### src/rtl/muldiv_sequencer.sv
// Iterative HI/LO unit: 32-cycle shift-add multiply and restoring divide, with sign fix-up.
// Results land in HI/LO 34 cycles after issue; stall holds EX while a new HI/LO user waits.
//
// state  | meaning
// -------+-------------------------------------------------------------
// IDLE   | waiting for start; mthi/mtlo writes are taken here
// CALC   | 32 iterations, one per edge
// SIGN   | sign correction, HI/LO write, done pulse on the next cycle
module muldiv_sequencer (
  input  logic        clk,
  input  logic        reset,
  input  logic        start,
  input  logic [1:0]  op,
  input  logic [31:0] rs_data,
  input  logic [31:0] rt_data,
  input  logic        mf_req,
  input  logic        mt_hi,
  input  logic        mt_lo,
  input  logic [31:0] mt_data,
  input  logic        cancel,
  output logic        busy,
  output logic        stall,
  output logic        done,
  output logic [31:0] hi,
  output logic [31:0] lo
);

  localparam logic [1:0] S_IDLE = 2'd0;
  localparam logic [1:0] S_CALC = 2'd1;
  localparam logic [1:0] S_SIGN = 2'd2;

  logic [1:0]  r_state;
  logic [5:0]  r_cnt;
  logic        r_div;
  logic        r_sa;
  logic        r_sb;
  logic [31:0] r_b;
  logic [63:0] r_acc;
  logic [31:0] r_rem;
  logic [31:0] r_hi;
  logic [31:0] r_lo;
  logic        r_busy;
  logic        r_done;

  logic        w_rs_neg;
  logic        w_rt_neg;
  logic [31:0] w_rs_abs;
  logic [31:0] w_rt_abs;
  logic [32:0] w_add;
  logic [63:0] w_mul_next;
  logic [32:0] w_shift;
  logic        w_borrow;
  logic [31:0] w_diff;
  logic [31:0] w_rem_next;
  logic [31:0] w_quo_next;
  logic [63:0] w_prod;
  logic [31:0] w_quo;
  logic [31:0] w_rem;

  assign w_rs_neg = op[0] & rs_data[31];
  assign w_rt_neg = op[0] & rt_data[31];
  assign w_rs_abs = w_rs_neg ? (32'd0 - rs_data) : rs_data;
  assign w_rt_abs = w_rt_neg ? (32'd0 - rt_data) : rt_data;

  // Multiply: multiplier sits in acc[31:0] and shifts out as the product shifts in.
  assign w_add      = {1'b0, r_acc[63:32]} + (r_acc[0] ? {1'b0, r_b} : 33'd0);
  assign w_mul_next = {w_add, r_acc[31:1]};

  // Divide: dividend shifts out of acc[31:0] into the 33-bit partial remainder,
  // quotient bits shift in behind it. The true difference always fits in 32 bits.
  assign w_shift    = {r_rem, r_acc[31]};
  assign w_borrow   = (w_shift < {1'b0, r_b});
  assign w_diff     = w_shift[31:0] - r_b;
  assign w_rem_next = w_borrow ? w_shift[31:0] : w_diff;
  assign w_quo_next = {r_acc[30:0], ~w_borrow};

  assign w_prod = (r_sa ^ r_sb) ? (64'd0 - r_acc) : r_acc;
  assign w_quo  = (r_sa ^ r_sb) ? (32'd0 - r_acc[31:0]) : r_acc[31:0];
  // With a zero divisor the remainder ends up as |dividend|, so this also restores rs_data.
  assign w_rem  = r_sa ? (32'd0 - r_rem) : r_rem;

  always_ff @(posedge clk) begin
    if (reset) begin
      r_state <= S_IDLE;
      r_cnt   <= 6'd0;
      r_div   <= 1'b0;
      r_sa    <= 1'b0;
      r_sb    <= 1'b0;
      r_b     <= 32'd0;
      r_acc   <= 64'd0;
      r_rem   <= 32'd0;
      r_hi    <= 32'd0;
      r_lo    <= 32'd0;
      r_busy  <= 1'b0;
      r_done  <= 1'b0;
    end else begin
      r_done <= 1'b0;
      case (r_state)
        S_IDLE: begin
          if (start && !cancel) begin
            r_div   <= op[1];
            r_sa    <= w_rs_neg;
            r_sb    <= w_rt_neg;
            r_acc   <= {32'd0, (op[1] ? w_rs_abs : w_rt_abs)};
            r_b     <= op[1] ? w_rt_abs : w_rs_abs;
            r_rem   <= 32'd0;
            r_cnt   <= 6'd0;
            r_busy  <= 1'b1;
            r_state <= S_CALC;
          end else begin
            if (mt_hi) r_hi <= mt_data;
            if (mt_lo) r_lo <= mt_data;
          end
        end
        S_CALC: begin
          if (cancel) begin
            r_busy  <= 1'b0;
            r_state <= S_IDLE;
          end else begin
            if (r_div) begin
              r_rem <= w_rem_next;
              r_acc <= {r_acc[63:32], w_quo_next};
            end else begin
              r_acc <= w_mul_next;
            end
            r_cnt <= r_cnt + 6'd1;
            if (r_cnt == 6'd31) r_state <= S_SIGN;
          end
        end
        S_SIGN: begin
          r_busy  <= 1'b0;
          r_state <= S_IDLE;
          if (!cancel) begin
            r_done <= 1'b1;
            if (r_div) begin
              r_hi <= w_rem;
              r_lo <= (r_b == 32'd0) ? 32'hFFFF_FFFF : w_quo;
            end else begin
              r_hi <= w_prod[63:32];
              r_lo <= w_prod[31:0];
            end
          end
        end
        default: begin
          r_busy  <= 1'b0;
          r_state <= S_IDLE;
        end
      endcase
    end
  end

  assign busy  = r_busy;
  assign done  = r_done;
  assign hi    = r_hi;
  assign lo    = r_lo;
  assign stall = r_busy & ~reset & (start | mf_req | mt_hi | mt_lo);

endmodule

### config.mk
export PLATFORM = asap7
export DESIGN_NAME = muldiv_sequencer
export DESIGN_NICKNAME = d
export VERILOG_FILES = /design/src/rtl/muldiv_sequencer.sv
export SDC_FILE = /design/constraint.sdc
export NUM_CORES = 1
export LEC_CHECK = 0
export BUFFER_PORTS_ARGS = -buffer_cell BUFx4_ASAP7_75t_R
export CAP_MARGIN = 20
export CORE_MARGIN = 1.5
export CORE_UTILIZATION = 30
export CORNER = TC
export CTS_CLUSTER_SIZE = 16
export DETAILED_ROUTE_END_ITERATION = 10
export GPL_ROUTABILITY_DRIVEN = 1
export RECOVER_POWER = 25
export SKIP_LAST_GASP = 1
export SLEW_MARGIN = 30
export SYNTH_ARGS = -nofsm -noshare
export SYNTH_HDL_FRONTEND = slang
export SYNTH_SLANG_ARGS = --single-unit
### constraint.sdc
# times in ps, capacitances in fF
create_clock -name clk -period 460 [get_ports clk]
set_input_delay 23 -clock clk [delete_from_list [all_inputs] [get_ports clk]]
set_output_delay 23 -clock clk [all_outputs]
set_load 1 [all_outputs]
# Word-level counts from Yosys, hierarchy flattened
# Index checks and enable logic that the tools add are counted.
# classes
n_addsub	8
order_cmp	1
eq_ne	13
n_mux	39
bitwise	11
n_reduce_logical	15
# op_table
cell	n
$mux W32	20
$mux W64	4
$pmux W32 S2	3
$pmux W64 S2	1
$sub A1 B32 Y32 const A	4
$sub A1 B64 Y64 const A	1
$add A32 B32 Y33	1
$lt A33 B32 Y1	1
$logic_not A32 Y1	1
$sub A32 B32 Y32	1
$ne A2 B2 Y1 const B	9
$reduce_and A4 Y1	4
$mux W6	2
$pmux W6 S2	1
$add A6 B1 Y6 const B	1
$eq A6 B5 Y1 const B	1
$mux W2	3
$reduce_and A2 Y1	3
$and A1 B1 Y1	4
$pmux W2 S2	1
$reduce_bool A2 Y1	2
$mux W1	3
$ne A3 B3 Y1 const B	1
$not A1 Y1	3
10 further kinds	12
# totals
ff_bits	205
in_bits	105

# Longest topological paths before layout
# Gate-level depths: netlist of the first run.
# depth
depth_word	6
mapped_depth	15
ltp_nobuf	14

# Worst setup path before layout of the first run
# OpenSTA, ideal clock, no wires.
# synth_timing
kind	register -> register
start	reg r_acc[1]
end	reg r_hi[19], in the netlist hi[19]
arrival_time_ps	455.2
path_slack_ps	-15.4
stages_incl_launch_ff	12
n_path_buf	1
synth_period_minus_slack_ps	475.4
path_cell_list	DFFHQNx1 -> BUFx2 -> AND5x1 -> AND3x1 -> AND5x1 -> AND4x1 -> AND5x1 -> AND5x1 -> OR3x1 -> AO21x1 -> AO221x1 -> OA211x2
# synth_via
elab_chain_cells	5
# synth_lines
element	line_no	source
from (decl)	38	logic [63:0] r_acc;
from (signal assigned)	104	r_acc <= {32'd0, (op[1] ? w_rs_abs : w_rt_abs)};
from (signal assigned)	122	r_acc <= {r_acc[63:32], w_quo_next};
from (signal assigned)	124	r_acc <= w_mul_next;
$sub A1 B64 Y64	77	assign w_prod = (r_sa ^ r_sb) ? (64'd0 - r_acc) : r_acc;
$mux W64	77	
$mux W32	135	if (r_div) begin
$mux W32	133	if (!cancel) begin
$pmux W32 S2	98	case (r_state)
to (signal assigned)	111	if (mt_hi) r_hi <= mt_data;
to (signal assigned)	136	r_hi <= w_rem;
to (signal assigned)	139	r_hi <= w_prod[63:32];
to (decl)	40	logic [31:0] r_hi;
# No other way between the ends. The select of a mux whose other input is x is not followed.
# A chain may end at the register's enable or synchronous reset.

# Worst setup path in the final report of the first run
# layout_timing
start	reg r_acc[0]
end	reg r_acc[61]
# layout_via
elab_chain_cells	5
# layout_lines
element	line_no	source
$mux W32	66	assign w_add = {1'b0, r_acc[63:32]} + (r_acc[0] ? {1'b0, r_b} : 33'd0);
$add A32 B32 Y33	66	
$mux W64	120	if (r_div) begin
$mux W64	116	if (cancel) begin
$pmux W64 S2	98	
# No other way between the ends. The select of a mux whose other input is x is not followed.

==> flow_summary.ini, run 1 <==
[cts]
cts_max_path_buffers = 3
htreeDepth = 1
cts_tree = done
clk_latency_ps = 88
cts.sinks = 205
clock-root-buffer = BUFx8
clkSlewWorstSetupHoldPaths_ps = 16
cts_buffers = 17

[pwr]
p_seq_share_pct = 35.1
comb_power_share_pct = 35.9
power.density_nw_per_um2 = 5010
report.power.total_mw = 1.67
power.internal_mw = 1.15
swShare_pct = 31.2
p_leak_nw = 346
clock_power_share_pct = 29.0
power.switching_uw = 521
ir_worst_vdd_mv = 2.53

[detailed_routing]
route.detailed.drc = 0
vias = 24600
routedWlPerCell_um = 2.99
antenna_left = 0
drtPass1Iterations = 4
drt_iter0_markers = 683
routed_wl_um = 9070
viasPerCell = 8.10

[min_path]
hold_depth = 4
hold_path_class = in -> reg

[sta]
hold_violations = 0
finalClockSkew_ps = 9.02
final-max-slew-violation-count = 0
post-route-period-util_pct = 99.0
fin_crit_ps = 455
fmax_mhz = 2200
setup_viol = 0
tightestPinTransition_ps = 198
rsz0062_at_grt = no
maxSlewHeadroom_pct = 38.2

[layout]
synthToLayoutAreaGrowth_pct = 13.5
fillers = 4702
register_area_sq_um = 59.8
drive_gt1_share_pct = 48.7
finish.instance_area_sq_um = 334
antennaDiodeCount = 0
nets = 2845
fin_util_pct = 34.4
multi_input_area_sq_um = 210

[logic_synthesis]
synth_cell_type_count = 40
synth_area_leaders = DFFHQNx1, XNOR2x2, OA211x2
async_flop_share_pct = 0
yosysTopAreaCellShare_pct = 20.3
synth.most_common_cell = XNOR2x2
ys_warn_count = 1
synth.largest_area_cell = DFFHQNx1
syn_area_sq_um = 294
ys_seq_area_share_pct = 20.3
synthCells = 2513
avgSynthCellArea_sq_um = 0.117
synth_common_cells = XNOR2x2, BUFx2, DFFHQNx1
ys_ff_latch = 205
synth_fp_nets = 2619
ys.flop_type = DFFHQNx1

[setup_path]
worst-path-stages = 13
cp.required_ps = 526
startpoint_type = flop
cp_slowest_stage_delay_ps = 72
cp_cell_sequence = BUFx10, BUFx12f, NOR2x1, XNOR2x2, AND2x2, AOI21x1, AO221x1, OAI21x1, AO221x1, AO31x2, AO21x1, XNOR2x2, OAI22x1
critPathTopFamily = compound AO/OA/AOI/OAI gates
crit_type = reg -> reg
r2r_cells = 13
regToRegSetupSlack_ps = 5
cp-end-kind = flop
critical_path_buf_inv_count = 2
cp.arrival_ps = 521
cp_slowest_cell = DFFHQNx3
crit_fanout = 46

[run]
maxCapViolCount = 0

[global_routing]
grt_overflow = 0
grt_pass1_vias = 20800
grt_pass1_wl_um = 13000
grt_max_degree = 93
grt_usage_pct = 8.85

[floorplanning]
io_pins = 172
die_w_um = 34.3
rows = 115
die-area_sq_um = 1180
initial_core_util_pct = 30.3
core_sq_um = 971
die_h_um = 34.3

[placement]
dpl_cell_area_sq_um = 323
place_congestion = 0.606
port_buffers = 171
dp_hpwl_um = 7410

[status]
status = finished, final reports clean
==> repair_timing <==
item,CTS,global route
hold buffers,48,0
endpoints found under the hold margin,66,0
endpoints found under the setup margin,0,6
setup buffers,0,2
gates resized for setup,0,4
==> layer usage <==
layer,vias up,wire length (um),GRT usage [%]
M1,9234,-,-
M2,13700,3930,23.5
M3,1509,3890,15.8
M4,100,1130,3.18
M5,0,119,0.796
M6,0,0,0
M7,-,0,0
==> power groups by stage <==
stage               sequential [mW]  combinational, mW  clock [mW]
floorplan                     0.597              0.447           0
global placement              0.602              0.585           0
detailed placement            0.602              0.586           0
CTS                           0.588              0.595       0.486
global route                  0.588              0.622       0.504
finish                        0.588              0.601       0.485
==> flip-flops by register name (all words and copies together) (netlist names) <==
name and flops:
r_acc 64, hi 32, lo 32, r_b 32
r_rem 32, r_cnt 6, r_state 2, busy 1
done 1, r_div 1, r_sa 1, r_sb 1
==> cell families after synthesis <==
family	after synthesis	synth area share, %
flip-flops	205	20.3
AO/OA/AOI/OAI	752	29.0
AND/OR/NAND/NOR	820	25.4
buffers and inverters	421	8.48
XOR/XNOR	276	15.1
adder cells (fa/ha/maj)	39	1.76
==> stage by stage <==
| step | setup TNS (ps) | cells | worst slack (ps) | hold WS, ps |
|---|---|---|---|---|
| global placement | -8.55 | 2957 | -7.50 | 62.0 |
| floorplan | -1.22 | 2513 | -1.22 | 37.9 |
| finish | 0 | 3034 | 4.76 | 4.76 |
| global route | 0 | 3034 | 0.152 | 1.56 |
| detailed placement | -9.03 | 2957 | -7.52 | 61.5 |
| CTS | 0 | 3031 | 5.26 | 0.0307 |
==> path summary, 6_finish.rpt <==
path / start / endpoint
worst max-delay path: r_acc[0] / r_acc[61]
worst min-delay path: rt_data[23] / r_b[23]
worst max register to register: r_acc[0] / r_acc[61]
worst min register to register: hi[10] / hi[10]
==> layout by cell type (no fill, tap or decap), types with 23 or more instances in the layout <==
cell,n
NOR2x1,109
BUFx3,186
MAJx2,38
DFFHQNx1,202
OR3x1,118
AO21x1,203
AO221x1,23
AOI211x1,23
OA211x2,157
OA21x2,137
OR4x1,24
AND2x2,169
BUFx2,55
AND5x1,24
OAI22x1,37
NAND2x1,153
AOI21x1,33
XOR2x2,45
AO32x1,30
OAI21x1,50
XNOR2x2,230
AND4x1,57
OR2x2,68
BUFx4,170
INVx1,195
AND3x1,76
==> final cells by class <==
class,count,area share (%)
Tap cell,288,2.52
Clock inverter,2,0.0524
Inverter,199,2.62
Multi-Input combinational cell,1887,62.8
Clock buffer,24,1.80
Timing Repair Buffer,429,12.3
Sequential cell,205,17.9
==> worst reg2reg max path, stage delays in order, from the launching register on <==
cell      delay, ps
DFFHQNx3         72
BUFx10           36
BUFx12f          35
NOR2x1           44
XNOR2x2          39
AND2x2           26
AOI21x1          20
AO221x1          34
OAI21x1          13
AO221x1          34
AO31x2           21
AO21x1           21
XNOR2x2          27
OAI22x1          14
Note: power is estimated with default switching activity, not from simulation.
==> run 2, diff against run 1 <==
- BUFFER_PORTS_ARGS: -buffer_cell BUFx4_ASAP7_75t_R -> not set
- DONT_BUFFER_PORTS: not set -> 1
- HOLD_SLACK_MARGIN: not set -> 2.0
==> run 2 against run 1 <==
  * Design area down 1.7%
  * Worst hold slack improved by 3.0 ps
  * Fmax up 1.5%
  * Register-to-register slack gained 7 ps
  * Clock skew increased by 0.80 ps
  * Die area unchanged
  * Setup slack better by 6.9 ps
  * Clock-buffer cell count up 2
  * Core utilization decreased by 0.58 points
  * Critical endpoint is now lo[4]
  * Largest power group is now registers
==> flow_summary.ini, run 2 (synthesized netlist as in run 1, its figures left out) <==
[status]
status = finished, final reports clean

[setup_path]
cp-end-kind = flop
startpoint_type = flop
path_common_cell = AND5x1
crit_fanout = 7
cp.arrival_ps = 518
cp.required_ps = 530
cp_cell_sequence = AND4x1, AND5x1, AND5x1, AND5x1, OR2x2, INVx1, BUFx3, AOI21x1, BUFx2, OA21x2
cp_slowest_cell = AND5x1
cp_slowest_stage_delay_ps = 72
crit_type = reg -> reg

[placement]
dpl.cell_count = 2774
port_buffers = 0
place_ws_ps = 12.4
place_congestion = 0.617
dp_hpwl_um = 7350
dpl_cell_area_sq_um = 305

[global_routing]
grt_pass1_vias = 20800
grt_usage_pct = 8.95
grt_overflow = 0
grt_pass1_wl_um = 13200
grt_max_degree = 70

[floorplanning]
die_h_um = 34.3
io_pins = 172
die_w_um = 34.3
rows = 115
initial_core_util_pct = 30.3
die-area_sq_um = 1180
core_sq_um = 971

[sta]
hold_violations = 0
maxSlewHeadroom_pct = 33.3
tightestPinTransition_ps = 213
worst_slack_ps = 11.6
final-max-slew-violation-count = 0
finalClockSkew_ps = 9.82
fmax_mhz = 2230
worst_hold_slack_ps = 7.72
setup_viol = 0
post-route-period-util_pct = 97.5
fin_crit_ps = 448
rsz0062_at_grt = no

[layout]
mostFrequentLayoutCell = BUFx2
antennaDiodeCount = 0
nets = 2844
top_register = r_acc
synthToLayoutAreaGrowth_pct = 11.6
largest_reg_flops = 64
finish.instance_area_sq_um = 328
final_cells = 3035
layout_common_cells = BUFx2, XNOR2x2, AO21x1
fillers = 4644
drive_gt1_share_pct = 48.7

[detailed_routing]
route.detailed.drc = 0
drtPass1Iterations = 5
vias = 25000
routedWlPerCell_um = 3.06
drt_iter0_markers = 630
viasPerCell = 8.22
routed_wl_um = 9270
antenna_left = 0

[run]
maxCapViolCount = 0

[cts]
cts_buffers = 17
cts.sinks = 205
clock-root-buffer = BUFx8
htreeDepth = 1
cts_max_path_buffers = 3
clk_latency_ps = 89
cts_tree = done
clkSlewWorstSetupHoldPaths_ps = 16

[pwr]
ir_worst_vdd_mv = 4.15
report.power.total_mw = 1.65
power.density_nw_per_um2 = 5010
p_leak_nw = 333

[min_path]
hold_path_class = in -> reg
-- run 2: cell types whose count changed in the layout (fill, tap and decap cells not counted), sizes merged --
cell  previous run  this run
BUF            453       454
-- run 2: final cells by class --
cell class	instances	area [sq um]	share of cell area, %
multi-input combinational	1887	210	63.9
sequential	205	59.8	18.2
timing repair buffer	428	35.4	10.8
inverter	199	8.75	2.66
tap	288	8.40	2.56
clock buffer	26	5.85	1.78
clock inverter	2	0.292	0.0888
-- run 2: per-stage QoR --
step | util, % | TNS (ps)
3_5_place_dp | 31.4 | 0
5_1_grt | 33.8 | 0
2_1_floorplan | - | -1.22
3_3_place_gp | 31.4 | 0
6_report | 33.8 | 0
4_1_cts | 33.7 | 0
-- run 2: repair_timing --
action / CTS / global route
hold buffers: 229 / 0
setup buffers: 0 / 2
hold endpoints to repair: 128 / 0
setup endpoints to repair: 0 / 8
-- run 2: layer usage --
layer / part of all wire, % / wire length, um / vias to the layer above / global-route usage (%)
M7: 0 / 0 / - / 0
M6: 0.26 / 24 / 0 / 0.119
M5: 1.8 / 165 / 14 / 1.03
M4: 15 / 1410 / 128 / 3.89
M3: 42 / 3850 / 1873 / 15.4
M2: 41 / 3820 / 13700 / 23.6
M1: - / - / 9234 / -
-- run 2: worst paths after layout --
| check | startpoint | end | slack [ps] | depth (start not counted) |
|---|---|---|---|---|
| max reg2reg | r_b[4] | lo[4] | 12 | 10 |
| max | r_b[4] | lo[4] | 12 | 10 |
| min | cancel | r_state[1] | 8 | 5 |
| min reg2reg | hi[5] | hi[5] | 62 | 2 |
-- run 2: critical path, delay by kind of cell (launching register included) --
kind | cells | cell delay, ps
simple gates | 5 | 231
buf+inv | 3 | 87
flops | 1 | 71
compound gates | 2 | 32
-- run 2: report_power, final --
part           internal (mW)  switching [mW]
clock network          0.262           0.212
logic                  0.297           0.287
registers              0.567          0.0204
total                   1.13           0.520
==> run 3, diff against run 2 <==
- clock period: 460 -> 390 ps (I/O delays scaled with it)
==> run 3 against run 2 <==
  * The flow now finishes with violations (negative setup slack)
  * Clock-buffer cell count shrank 2
  * Design area grew 8.9%
  * Die area unchanged
  * Combinational power grew 33%
  * Non-clock buffer count is 268 higher
  * Fmax up 5.7%
  * Critical path depth up 1
  * Routed wire length increased by 6.9%
  * Highest routed layer unchanged
  * Sequential cell count stayed put
==> flow_summary.ini, run 3 (synthesized netlist as in run 1, its figures left out) <==
[floorplanning]
initial_core_util_pct = 30.3
core_sq_um = 971
die_w_um = 34.3
io_pins = 172
die-area_sq_um = 1180
rows = 115
die_h_um = 34.3

[global_routing]
grt_max_degree = 70
grt_overflow = 0
grt_usage_pct = 9.63
grt_pass1_wl_um = 14100
grt_pass1_vias = 22700

[layout]
antennaDiodeCount = 0
multi_input_area_sq_um = 213
nets = 3111
synthToLayoutAreaGrowth_pct = 21.5
top_register = r_acc
largest_reg_flops = 64
fillers = 4593
final_cells = 3299
mostFrequentLayoutCell = BUFx3
drive_gt1_share_pct = 54.7
register_area_sq_um = 59.9
layout_common_cells = BUFx3, BUFx2, XNOR2x2

[sta]
fin_crit_ps = 424
finalClockSkew_ps = 9.20
post-route-period-util_pct = 109
final-max-slew-violation-count = 0
fmax_mhz = 2360
setup_tns_ps = -1414
tightestPinTransition_ps = 250
maxSlewHeadroom_pct = 21.8
setup_viol = 73
hold_violations = 0
rsz0062_at_grt = yes
worst_hold_slack_ps = 3.09
worst_slack_ps = -34.2

[detailed_routing]
routedWlPerCell_um = 3.00
wl_m4_um = 1560
route.detailed.drc = 0
viasPerCell = 8.03
drtPass1Iterations = 4
wl_m2_um = 3930
antenna_left = 0
routed_wl_um = 9910
vias = 26500
drt_iter0_markers = 562
dr_wl_m3_um = 4220

[cts]
cts.sinks = 205
cts_tree = done
clkSlewWorstSetupHoldPaths_ps = 14
cts_buffers = 16
clk_latency_ps = 89
clock-root-buffer = BUFx8
htreeDepth = 1
cts_max_path_buffers = 3

[min_path]
hold_end = hi[17]
hold_path_class = in -> reg
hold_depth = 4
min_from = reset

[placement]
place_ws_ps = -35.8
place_congestion = 0.629
dpl.cell_count = 2996
port_buffers = 0
dp_hpwl_um = 7770

[setup_path]
cp.arrival_ps = 489
cp_slowest_stage_delay_ps = 69
cp_slowest_cell = DFFHQNx3
r2r-end = hi[28]
r2r_cells = 11
regToRegSetupSlack_ps = -34
critPathTopFamily = simple AND/OR/NAND/NOR gates
path_common_cell = AND5x2
crit_type = reg -> reg
startpoint_type = flop
cp.required_ps = 455
critical_path_buf_inv_count = 1
cp_cell_sequence = AND5x2, BUFx3, AND5x2, AND4x1, AND3x2, AND3x1, AO21x1, XNOR2x2, OA211x2, OR3x1, AOI21x1
cp-end-kind = flop
crit_fanout = 5
r2r-start = r_acc[0]

[run]
maxCapViolCount = 0

[pwr]
ir_worst_vdd_mv = 4.51
report.power.total_mw = 2.00
power.density_nw_per_um2 = 5590
p_leak_nw = 392

[status]
status = finished with violations
violations = negative setup slack
## run 3: cell types whose count changed in the layout (fill, tap and decap cells not counted), sizes merged
cell / change
BUF: +266
INV: -2
## run 3: per-stage QoR
stage	area [sq um]	util (%)
2_1_floorplan	297	-
3_3_place_gp	327	33.7
3_5_place_dp	327	33.7
4_1_cts	355	36.6
5_1_grt	357	36.8
6_report	357	36.8
## run 3: cell type report
class,count,area share (%)
Sequential cell,205,16.7
Tap cell,288,2.35
Multi-Input combinational cell,1887,59.7
Timing Repair Buffer,696,17.2
Clock buffer,24,1.56
Inverter,199,2.49
## run 3: tightest hold or removal path, stage by stage
cell     delay, ps
BUFx8           20
BUFx2           29
OR4x1           21
NAND2x1          7
## run 3: timing repair
action | 4_1_cts | 5_1_grt
setup buffers | 30 | 9
setup endpoints to repair | 96 | 101
pin swaps | 97 | 53
cloned | 2 | 0
hold buffers | 238 | 0
endpoints found under the hold margin | 129 | 0
## run 3: worst max-delay path by stage
stage / startpoint / slack, ps / endpoint / cells after the start
5_1_grt: r_acc[0] / -41 / r_acc[60] / 12
4_1_cts: r_acc[0] / -32 / hi[21] / 11
3_5_place_dp: r_acc[0] / -36 / hi[19] / 10
3_3_place_gp: r_acc[0] / -34 / hi[19] / 10
2_1_floorplan: rt_data[1] / -49 / r_acc[29] / 12
6_report: r_acc[0] / -34 / hi[28] / 11
## run 3: per-layer routing
| layer | vias to the layer above | track usage, % | part of all wire [%] |
|---|---|---|---|
| M3 | 2071 | 17.3 | 43 |
| M5 | 4 | 1.25 | 2.0 |
| M2 | 14500 | 24.5 | 40 |
| M4 | 157 | 4.12 | 16 |
| M6 | 0 | 0 | 0.12 |
| M7 | - | 0 | 0 |
| M1 | 9765 | - | - |
## run 3: report_power, final
group / switching [mW] / internal (mW)
logic: 0.364 / 0.409
registers: 0.0224 / 0.667
clock network: 0.244 / 0.291
total: 0.631 / 1.37
